$ cat src/rtl/motor_coords_tx_pkg.sv
// Shared definitions for the motor-coordinate frame: FSM states, byte indices
// within a frame and the default end-of-frame marker (reused by the receiver).
package motor_coords_tx_pkg;

    typedef enum logic [1:0] {
        IDLE = 2'd0,
        SEND = 2'd1,
        WAIT = 2'd2,
        DONE = 2'd3
    } state_e;

    localparam logic [2:0] IDX_M1L = 3'd0;
    localparam logic [2:0] IDX_M1U = 3'd1;
    localparam logic [2:0] IDX_M2L = 3'd2;
    localparam logic [2:0] IDX_M2U = 3'd3;
    localparam logic [2:0] IDX_M3L = 3'd4;
    localparam logic [2:0] IDX_M3U = 3'd5;
    localparam logic [2:0] IDX_TRL = 3'd6;

    localparam logic [7:0] DEFAULT_TRAILER = 8'd254;

    // Index of the final byte of a frame, with or without the trailer.
    function automatic logic [2:0] last_idx(input bit use_trailer);
        return use_trailer ? IDX_TRL : IDX_M3U;
    endfunction

endpackage

$ cat src/rtl/motor_coords_tx_if.sv
// Byte link between the frame serializer (master) and the UART transmitter (slave).
// tx_start is a one-cycle request with byte_out valid alongside it and held until the
// next request; tx_done_tick is the one-cycle acknowledgement that the byte has left.
interface motor_coords_tx_if;

    logic       tx_start;
    logic [7:0] byte_out;
    logic       tx_done_tick;

    modport master (
        output tx_start,
        output byte_out,
        input  tx_done_tick
    );

    modport slave (
        input  tx_start,
        input  byte_out,
        output tx_done_tick
    );

endinterface

$ cat src/rtl/motor_coords_tx.sv
// Latches three 16-bit motor positions on start_tick and serializes them
// low byte first (plus optional trailer) to the UART transmitter.
module motor_coords_tx
    import motor_coords_tx_pkg::*;
#(
    parameter bit         USE_TRAILER  = 1'b1,
    parameter logic [7:0] TRAILER_BYTE = DEFAULT_TRAILER
) (
    input  logic               clk,
    input  logic               reset,
    input  logic               start_tick,
    input  logic [15:0]        m1_pos,
    input  logic [15:0]        m2_pos,
    input  logic [15:0]        m3_pos,
    motor_coords_tx_if.master  tx,
    output logic               busy,
    output logic               done_tick,
    output state_e             dbg_state
);

    localparam logic [2:0] LAST = last_idx(USE_TRAILER);

    state_e      state;
    logic [2:0]  counter;
    logic [15:0] m1_q;
    logic [15:0] m2_q;
    logic [15:0] m3_q;
    logic        tx_start_q;
    logic [7:0]  byte_q;
    logic [2:0]  next_idx;
    logic [7:0]  next_byte;

    // The byte for the next request is selected ahead so byte_out lands with tx_start.
    assign next_idx = counter + 3'd1;

    always_comb begin
        next_byte = TRAILER_BYTE;
        case (next_idx)
            IDX_M1L: next_byte = m1_q[7:0];
            IDX_M1U: next_byte = m1_q[15:8];
            IDX_M2L: next_byte = m2_q[7:0];
            IDX_M2U: next_byte = m2_q[15:8];
            IDX_M3L: next_byte = m3_q[7:0];
            IDX_M3U: next_byte = m3_q[15:8];
            IDX_TRL: next_byte = TRAILER_BYTE;
            default: next_byte = TRAILER_BYTE;
        endcase
    end

    always_ff @(posedge clk) begin
        if (reset) begin
            state      <= IDLE;
            counter    <= '0;
            m1_q       <= '0;
            m2_q       <= '0;
            m3_q       <= '0;
            tx_start_q <= 1'b0;
            byte_q     <= '0;
            busy       <= 1'b0;
            done_tick  <= 1'b0;
        end else begin
            tx_start_q <= 1'b0;
            done_tick  <= 1'b0;
            case (state)
                IDLE: begin
                    if (start_tick) begin
                        m1_q       <= m1_pos;
                        m2_q       <= m2_pos;
                        m3_q       <= m3_pos;
                        counter    <= IDX_M1L;
                        byte_q     <= m1_pos[7:0];
                        tx_start_q <= 1'b1;
                        busy       <= 1'b1;
                        state      <= SEND;
                    end
                end
                SEND: state <= WAIT;
                WAIT: begin
                    // start_tick is deliberately not looked at here.
                    if (tx.tx_done_tick) begin
                        if (counter == LAST) begin
                            done_tick <= 1'b1;
                            state     <= DONE;
                        end else begin
                            counter    <= next_idx;
                            byte_q     <= next_byte;
                            tx_start_q <= 1'b1;
                            state      <= SEND;
                        end
                    end
                end
                DONE: begin
                    busy  <= 1'b0;
                    state <= IDLE;
                end
                default: state <= IDLE;
            endcase
        end
    end

    assign tx.tx_start = tx_start_q;
    assign tx.byte_out = byte_q;
    assign dbg_state   = state;

endmodule

$ cat src/flat_wrapper.sv
// flat-port wrapper written by rule: the top's interface ports become plain ports
module motor_coords_tx_flat import motor_coords_tx_pkg::*;
#(
    parameter bit         USE_TRAILER  = 1'b1,
    parameter logic [7:0] TRAILER_BYTE = DEFAULT_TRAILER
)
  (clk, reset, start_tick, m1_pos, m2_pos, m3_pos, busy, done_tick, dbg_state, tx_tx_start, tx_byte_out, tx_tx_done_tick);
  motor_coords_tx_if tx_i ();
  input  logic clk;
  input  logic reset;
  input  logic start_tick;
  input  logic [15:0] m1_pos;
  input  logic [15:0] m2_pos;
  input  logic [15:0] m3_pos;
  output logic busy;
  output logic done_tick;
  output state_e dbg_state;
  output wire logic [$bits(tx_i.tx_start)-1:0] tx_tx_start;
  output wire logic [$bits(tx_i.byte_out)-1:0] tx_byte_out;
  input wire logic [$bits(tx_i.tx_done_tick)-1:0] tx_tx_done_tick;
  assign tx_tx_start = tx_i.tx_start;
  assign tx_byte_out = tx_i.byte_out;
  assign tx_i.tx_done_tick = tx_tx_done_tick;
  motor_coords_tx #(.USE_TRAILER(USE_TRAILER), .TRAILER_BYTE(TRAILER_BYTE)) u_core (.clk(clk), .reset(reset), .start_tick(start_tick), .m1_pos(m1_pos), .m2_pos(m2_pos), .m3_pos(m3_pos), .tx(tx_i), .busy(busy), .done_tick(done_tick), .dbg_state(dbg_state));
endmodule
$ cat config.mk
export PLATFORM = ihp-sg13g2
export DESIGN_NAME = motor_coords_tx_flat
export DESIGN_NICKNAME = d
export VERILOG_FILES = /design/src/rtl/motor_coords_tx_pkg.sv /design/src/rtl/motor_coords_tx_if.sv /design/src/rtl/motor_coords_tx.sv /design/src/flat_wrapper.sv
export SDC_FILE = /design/constraint.sdc
export NUM_CORES = 1
export LEC_CHECK = 0
export ABC_AREA = 1
export BUFFER_PORTS_ARGS = -buffer_cell sg13g2_buf_1
export CAP_MARGIN = 25
export CORE_MARGIN = 25
export CORE_UTILIZATION = 62
export CTS_BUF_LIST = sg13g2_buf_4
export DETAILED_ROUTE_END_ITERATION = 12
export PLACE_DENSITY_LB_ADDON = 0.15
export SETUP_SLACK_MARGIN = 0.3
export SYNTH_ARGS = -nofsm -noshare
export SYNTH_HDL_FRONTEND = slang
export SYNTH_SLANG_ARGS = --single-unit
$ cat constraint.sdc
create_clock -name clk -period 2.5 [get_ports clk]
set_input_delay 0.375 -clock clk [delete_from_list [all_inputs] [get_ports clk]]
set_output_delay 0.375 -clock clk [all_outputs]
set_load 0.01 [all_outputs]
==> results.json, run 1 <==
{
  "design_area_um2": 7150,
  "overflow": 0,
  "hpwl_um": 9430,
  "nFillCells": 413,
  "layout.nets": 619,
  "period_minus_slack_ns": 1.39,
  "grt_pass1_wl_um": 18200,
  "crit_required_ns": 2.65,
  "routedWlPerCell_um": 20.5,
  "drive_gt1_share_pct": 5.31,
  "total_power_mw": 2.25,
  "endpoint_kind": "register",
  "vias_per_cell": 5.22,
  "syn_inst": 411,
  "grtUsageTotal_pct": 7.48,
  "finalHoldViolations": 0,
  "slew_violations": 0,
  "dpl_cell_area_um2": 6900,
  "max_freq_ghz": 0.721,
  "root_buffer": "buf_4",
  "cts_sinks": 64,
  "max_cap_viol_count": 0,
  "skew_ns": 0.00545,
  "drtIter0Drc": 192,
  "io_buffers": 64,
  "h-tree-depth": 4,
  "path_max_fanout": 8,
  "final.period_utilization_pct": 55.5,
  "cts-buffers-inserted": 17,
  "ys_ff_latch": 64,
  "routabilityCongestion": 0.500,
  "cts_buffer_depth": 2,
  "grt_max_degree": 17,
  "core_area_um2": 9210,
  "total_leakage_power_nw": 161,
  "syn_area_per_cell_um2": 14.5,
  "hold_path_class": "register to register",
  "worstSetupStartpointType": "register",
  "insertion_delay_ns": 0.27,
  "fp.dieArea_um2": 22000,
  "wl_um": 11600,
  "die_w_um": 148,
  "drv_fanout": 1,
  "drtPass1Iterations": 4,
  "reg2reg_depth": 7,
  "vdd_drop_max_uv": 2690,
  "synth_area_um2": 5970,
  "die_h_um": 148,
  "finalSetupViolations": 0,
  "antenna_found_initial": 0,
  "dr_total_vias": 2949,
  "arrival_ns": 1.53,
  "rows": 25,
  "rsz0062_at_grt": "false",
  "antenna_left": 0,
  "nWellTaps": 0,
  "ys_seq_area_share_pct": 52.5,
  "fin_util_pct": 77.6,
  "critical_path_class": "register to register",
  "syn2layout_area_growth_pct": 19.6,
  "initial_core_util_pct": 64.9,
  "status": "complete, but fails checks",
  "setup_tns_ns": 0,
  "post_cts.repair.setup_buffers": 0,
  "cts_tree": "done",
  "ff2ff_setup_slack_ns": 1.11,
  "drc_errors": 0,
  "tightest_slew_ns": 0.311,
  "antenna_cells": 0,
  "ctsResizeCount": 0,
  "pin_count": 65,
  "failed_checks": "max-fanout violations",
  "ys_warn_count": 1,
  "yosysUniqueCellTypes": 24,
  "powerDensity_nw_per_um2": 314,
  "cts_hold_buf": 0,
  "clkTransAtPathRegs_ns": 0.04,
  "holdPathStages": 2,
  "max_slew_margin_pct": 87.6,
  "grt_pass1_vias": 3007
}
## cell usage in the layout (no fill, tap or decap)
| cell | instances |
|---|---|
| dfrbpq_1 | 64 |
| tiehi | 64 |
| nor3_2 | 2 |
| xor2_1 | 1 |
| nand2_1 | 77 |
| o21ai_1 | 57 |
| nand3_1 | 15 |
| inv_1 | 56 |
| a21oi_1 | 63 |
| nand2b_1 | 8 |
| nand4_1 | 1 |
| nor3_1 | 6 |
| nor2_1 | 19 |
| nor2b_1 | 5 |
| nor2_2 | 5 |
| nor4_1 | 1 |
| nand2_2 | 2 |
| buf_1 | 97 |
| inv_2 | 2 |
| inv_4 | 2 |
| buf_4 | 17 |
| xnor2_1 | 1 |
## critical path, stage by stage, from the launching register on
cell and delay, ns:
dfrbpq_1 0.23, inv_1 0.07, nand3_1 0.28, buf_1 0.20, buf_1 0.15, buf_1 0.15
o21ai_1 0.12, a21oi_1 0.05
## worst paths after layout
path                  startpoint        endpoint
max          u_core.dbg_state[0]  u_core.m2_q[3]
min               u_core.m2_q[2]  u_core.m2_q[2]
max reg2reg  u_core.dbg_state[0]  u_core.m2_q[3]
min reg2reg       u_core.m2_q[2]  u_core.m2_q[2]
## cells in the mapped netlist
cell       n  area, µm²
buf_4      1       14.5
xnor2_1    1       14.5
buf_1     11       79.8
buf_8      3       70.8
o21ai_1   57        517
nor2_2     5       54.4
nand4_1    1       10.9
nand3_1   15        136
buf_2      8       72.6
dfrbpq_1  64       3140
tiehi      1       7.26
nor3_1     6       54.4
nor4_1     1       10.9
nor3_2     2       32.7
xor2_1     1       14.5
nor2b_1    5       45.4
inv_4      2       21.8
inv_2      2       14.5
nand2_1   77        559
inv_1     56        305
nand2_2    2       21.8
nor2_1    19        138
nand2b_1   8       72.6
a21oi_1   63        572
## layer usage
| metal | routed length, µm | global-route usage [%] |
|---|---|---|
| Metal2 | 5780 | 18.8 |
| Metal3 | 5140 | 11.7 |
| Metal4 | 625 | 0.232 |
| Metal5 | 24 | 0 |
## metrics by stage
stage / hold WS (ns) / std cells / setup slack [ns]
after floorplan: 0.265 / 474 / 1.47
after global placement: 0.275 / 548 / 1.03
after detailed placement: 0.280 / 548 / 0.970
after CTS: 0.291 / 565 / 1.12
after global routing: 0.277 / 565 / 0.993
final: 0.288 / 565 / 1.11
## report_power, final
| part | switching (mW) | total, mW | internal (mW) |
|---|---|---|---|
| logic | 0.149 | 0.230 | 0.0809 |
| registers | 0.0355 | 1.55 | 1.51 |
| clock network | 0.223 | 0.469 | 0.246 |
| total | 0.407 | 2.25 | 1.84 |
## flip-flops by register name, indices dropped and copies added (netlist names)
signal,cells
u_core.tx.byte_out,8
u_core.tx.tx_start,1
u_core.m2_q,16
u_core.m3_q,16
u_core.dbg_state,2
u_core.m1_q,16
u_core.busy,1
u_core.counter,3
u_core.done_tick,1
## logic make-up (layout without fill, tap and decap cells)
logic type	after synthesis	in the layout	synth area share (%)
and+or+nand+nor	141	141	19.0
DFF	64	64	52.5
xor gates and xnor gates	2	2	0.486
other	1	64	0.121
AOI/OAI and AO/OA	120	120	18.2
buffers and inverters	83	174	9.69
## final cells by class
type                    instances  area (µm²)  area share, %
flip-flops and latches         64        3140           43.9
multi-input cells             263        2250           31.5
repair buffers                 97         704           9.85
tie cells                      64         464           6.50
inverters                      60         341           4.77
clock buffers                  17         247           3.45
Note: power is estimated with default switching activity, not from simulation.
==> run 2, diff against run 1 <==
- CORE_UTILIZATION: 62 -> 57
- clock period: 2.5 -> 1.4 ns (I/O delays scaled with it)
==> results.json, run 2 (same netlist as run 1, synthesis figures left out) <==
{
  "critical_path_class": "register to register",
  "dr_total_vias": 3224,
  "finalSetupViolations": 0,
  "vias_per_cell": 5.38,
  "max_freq_ghz": 0.903,
  "reg_top3": "u_core.m1_q: 16 flops, u_core.m2_q: 16 flops, u_core.m3_q: 16 flops",
  "cts_hold_buf": 0,
  "fin_util_pct": 75.8,
  "hold_path_class": "input port to register",
  "tightest_slew_ns": 0.189,
  "drtIter0Drc": 263,
  "clkTransAtPathRegs_ns": 0.04,
  "root_buffer": "buf_4",
  "layout.nets": 653,
  "wl_um": 13100,
  "final.period_utilization_pct": 79.1,
  "placed_cells": 550,
  "nWellTaps": 0,
  "drv_fanout": 1,
  "h-tree-depth": 4,
  "endpoint_kind": "register",
  "routabilityCongestion": 0.486,
  "insertion_delay_ns": 0.29,
  "io_buffers": 64,
  "cts_sinks": 64,
  "instances_no_fill": 599,
  "fp.dieArea_um2": 23200,
  "core_area_um2": 10000,
  "rows": 26,
  "rsz0062_at_grt": "true",
  "pin_count": 65,
  "path_max_fanout": 7,
  "skew_ns": 0.00694,
  "finalHoldViolations": 0,
  "overflow": 0,
  "crit_required_ns": 1.57,
  "nFillCells": 463,
  "worstSetupStartpointType": "register",
  "grtUsageTotal_pct": 7.67,
  "max_cap_viol_count": 0,
  "arrival_ns": 1.28,
  "initial_core_util_pct": 59.7,
  "slew_violations": 0,
  "drc_errors": 0,
  "cts_tree": "done",
  "antenna_found_initial": 0,
  "routedWlPerCell_um": 21.8,
  "grt_max_degree": 17,
  "antenna_left": 0,
  "setup_tns_ns": 0,
  "period_minus_slack_ns": 1.11,
  "failed_checks": "max-fanout violations",
  "cts_buffer_depth": 2,
  "syn2layout_area_growth_pct": 26.9,
  "max_slew_margin_pct": 92.4,
  "mostFrequentLayoutCells": "buf_1, nand2_1, tiehi",
  "hpwl_um": 10100,
  "status": "complete, but fails checks",
  "die_w_um": 152,
  "antenna_cells": 0,
  "grt_pass1_vias": 3217,
  "die_h_um": 152,
  "powerDensity_nw_per_um2": 540,
  "cts-buffers-inserted": 17,
  "grt_pass1_wl_um": 20100,
  "mostFrequentLayoutCell": "buf_1",
  "drtPass1Iterations": 4,
  "drive_gt1_share_pct": 11.4,
  "vdd_drop_max_uv": 6320,
  "total_leakage_power_nw": 191
}
## run 2: cell types whose count changed in the layout (fill, tap and decap cells not counted), moves of 2 or more
cell      before  now
dfrbpq_1      64   59
nor2_1        19   17
buf_2          0   16
nand2_2        2    4
dfrbpq_2       0    5
nand2_1       77   75
buf_8          0    5
buf_4         17   23
nor2_2         5    7
buf_1         97  104
## run 2: power breakdown
group	switching, mW	internal, mW
logic	0.287	0.188
clock network	0.410	0.440
registers	0.0697	2.70
total	0.767	3.33
## run 2: worst paths after layout
kind | start | end | slack [ns] | depth (start not counted)
worst max-delay path | u_core.dbg_state[0] | u_core.tx.byte_out[1] | 0.29 | 9
worst min-delay path | m3_pos[2] | u_core.m3_q[2] | 0.12 | 3
worst max register to register | u_core.dbg_state[0] | u_core.tx.byte_out[1] | 0.29 | 9
worst min register to register | u_core.m1_q[6] | u_core.m1_q[6] | 0.29 | 2
## run 2: cell type report
cell class	instances	area [µm²]	share of cell area, %
multi-input combinational	263	2280	30.0
tie	64	464	6.13
sequential	64	3140	41.5
inverter	60	347	4.57
clock buffer	17	247	3.25
timing repair buffer	131	1100	14.6
## run 2: repair_timing
| item | in CTS | in global routing |
|---|---|---|
| endpoints found under the setup margin | 32 | 29 |
| gates resized for setup | 12 | 22 |
| setup buffers | 8 | 24 |
| gates cloned | 0 | 0 |
| pin swaps | 4 | 9 |
## run 2: layer usage
metal / global-route usage [%] / vias up / part of all wire, % / wire length [µm]
Metal3: 11.6 / 127 / 43 / 5570
Metal4: 0.0384 / 0 / 6.4 / 830
Metal1: - / 1682 / - / -
Metal5: 0 / - / 0 / 0
Metal2: 20.0 / 1415 / 51 / 6660
## run 2: critical path, cell delays in order, from the launching register on
cell and delay (ns):
dfrbpq_2 0.21, buf_4 0.08, nor2_2 0.12, buf_1 0.12, nand2_2 0.12, buf_1 0.11, nor2_1 0.07, nand2_1 0.07
nand2_1 0.04, a21oi_1 0.05
## run 2: through the flow
step / instance area [µm²] / hold WS (ns) / power [mW] / worst slack, ns
floorplan: 6430 / 0.265 / 3.05 / 0.446
global placement: 6940 / 0.276 / 3.20 / 0.218
detailed placement: 6940 / 0.280 / 3.22 / 0.202
CTS: 7270 / 0.116 / 4.06 / 0.309
global route: 7580 / 0.0967 / 4.27 / 0.217
finish: 7580 / 0.125 / 4.10 / 0.292
==> run 3, diff against run 2 <==
- clock period: 1.4 -> 1.08 ns (I/O delays scaled with it)
==> results.json, run 3 (same netlist as run 1, synthesis figures left out) <==
{
  "status": "complete, but fails checks",
  "failed_checks": "max-fanout violations",
  "cts_buffer_depth": 2,
  "cts_sinks": 64,
  "holdCritStartpoint": "m2_pos[9]",
  "drt-metal2-wl_um": 8310,
  "mostFrequentLayoutCell": "buf_1",
  "worst_slack_ns": 0.00775,
  "wl_metal4_um": 1070,
  "initial_core_util_pct": 59.7,
  "routabilityCongestion": 0.491,
  "reg2reg_depth": 10,
  "drtIter0Drc": 333,
  "path_max_fanout": 3,
  "period_minus_slack_ns": 1.07,
  "max_freq_ghz": 0.933,
  "worstSetupStartpointType": "register",
  "die_h_um": 152,
  "skew_ns": 0.00725,
  "hpwl_um": 10400,
  "nWellTaps": 0,
  "cts_tree": "done",
  "placed_cells": 572,
  "fin_util_pct": 85.5,
  "instances_no_fill": 628,
  "crit_required_ns": 1.24,
  "power.internal_mw": 4.59,
  "drive_gt1_share_pct": 21.0,
  "drc_errors": 0,
  "drtPass1Iterations": 5,
  "rsz0062_at_grt": "true",
  "design_area_um2": 8550,
  "grt_pass1_vias": 3214,
  "finalSetupViolations": 0,
  "final.period_utilization_pct": 99.3,
  "max_slew_margin_pct": 91.5,
  "endpoint_kind": "register",
  "wl_um": 15100,
  "fp.dieArea_um2": 23200,
  "dpl_cell_area_um2": 7240,
  "root_buffer": "buf_4",
  "finalHoldViolations": 0,
  "r2r-end": "u_core.tx.byte_out[6]",
  "p_comb_share_pct": 16.0,
  "grtUsageTotal_pct": 8.01,
  "swShare_pct": 20.2,
  "hold_path_class": "input port to register",
  "drv_fanout": 1,
  "holdPathStages": 3,
  "rows": 26,
  "core_area_um2": 10000,
  "total_leakage_power_nw": 169,
  "mostFrequentLayoutCells": "buf_1, inv_1, tiehi",
  "power_frac_clock_pct": 21.3,
  "power_switching_mw": 1.16,
  "insertion_delay_ns": 0.28,
  "vias_per_cell": 5.52,
  "nFillCells": 330,
  "holdPathEnd": "u_core.m2_q[9]",
  "reg_top3": "u_core.m1_q: 16 flops, u_core.m2_q: 16 flops, u_core.m3_q: 16 flops",
  "routedWlPerCell_um": 24.0,
  "wl_metal3_um": 5660,
  "cts_hold_buf": 0,
  "powerDensity_nw_per_um2": 672,
  "io_buffers": 64,
  "dr_total_vias": 3466,
  "h-tree-depth": 4,
  "antenna_left": 0,
  "antenna_found_initial": 0,
  "ff2ff_setup_slack_ns": 0.008,
  "seqCellArea_um2": 3150,
  "vdd_drop_max_uv": 11700,
  "overflow": 0,
  "grt_pass1_wl_um": 21100,
  "syn2layout_area_growth_pct": 43.1,
  "die_w_um": 152,
  "pin_count": 65,
  "dp_slack_ns": -0.0661,
  "layout.nets": 667,
  "slew_violations": 0,
  "seqPwrFrac_pct": 62.7,
  "tightest_slew_ns": 0.212,
  "max_cap_viol_count": 0,
  "r2r_start": "u_core.counter[1]",
  "grt_max_degree": 17,
  "arrival_ns": 1.23,
  "critical_path_class": "register to register",
  "cts-buffers-inserted": 17,
  "clkTransAtPathRegs_ns": 0.04,
  "antenna_cells": 0,
  "multi_input_area_um2": 2400
}
run 3: worst max-delay path, stage by stage (launching register included):
cell      delay, ns
dfrbpq_2       0.21
buf_2          0.08
nand2_2        0.08
nor2_2         0.11
buf_1          0.12
nand2_1        0.09
nand2_1        0.07
nor2_1         0.05
nand2_1        0.04
nand2_1        0.05
a21oi_1        0.07
run 3: metal layers:
layer,global-route usage (%),up-vias,part of all wire (%)
Metal5,0,-,0.27
Metal4,0.173,8,7.1
Metal3,11.2,176,38
Metal2,21.9,1546,55
Metal1,-,1736,-
run 3: stage by stage:
step	TNS (ns)	power, mW	hold slack [ns]
after floorplan	0	3.99	0.265
after global placement	0	4.20	0.276
after detailed placement	-0.0661	4.23	0.280
after CTS	0	5.52	0.0644
after global routing	-0.268	5.98	0.0509
final	0	5.75	0.0749
run 3: how the worst max path moves through the flow:
stage	startpoint	end	slack (ns)	cells past startpoint
5_1_grt	u_core.counter[1]	u_core.counter[2]	-0.04	9
3_3_place_gp	u_core.counter[1]	u_core.tx.byte_out[1]	0.02	9
6_report	u_core.counter[1]	u_core.tx.byte_out[6]	0.008	10
4_1_cts	u_core.dbg_state[0]	u_core.m2_q[2]	0.09	8
3_5_place_dp	u_core.counter[1]	u_core.tx.byte_out[1]	-0.07	9
2_1_floorplan	u_core.dbg_state[1]	u_core.tx.byte_out[2]	0.15	7
run 3: final cells by class:
| cell class | count | share of cell area (%) |
|---|---|---|
| inverters | 60 | 4.08 |
| repair buffers | 145 | 21.7 |
| tie cells | 64 | 5.43 |
| clock buffers | 17 | 2.89 |
| multi-input cells | 263 | 28.1 |
| clock inverters | 15 | 0.955 |
| flip-flops and latches | 64 | 36.9 |
run 3: power by group through the flow:
| stage | clock network [mW] | registers, mW | logic (mW) |
|---|---|---|---|
| floorplan | 0 | 3.60 | 0.389 |
| global placement | 0 | 3.62 | 0.575 |
| detailed placement | 0 | 3.63 | 0.599 |
| CTS | 1.24 | 3.59 | 0.689 |
| global route | 1.37 | 3.62 | 0.999 |
| finish | 1.22 | 3.60 | 0.921 |
run 3: repair_timing:
item,4_1_cts,5_1_grt
setup buffers,15,9
gates resized for setup,46,77
pin swaps,15,30
setup endpoints to repair,63,71
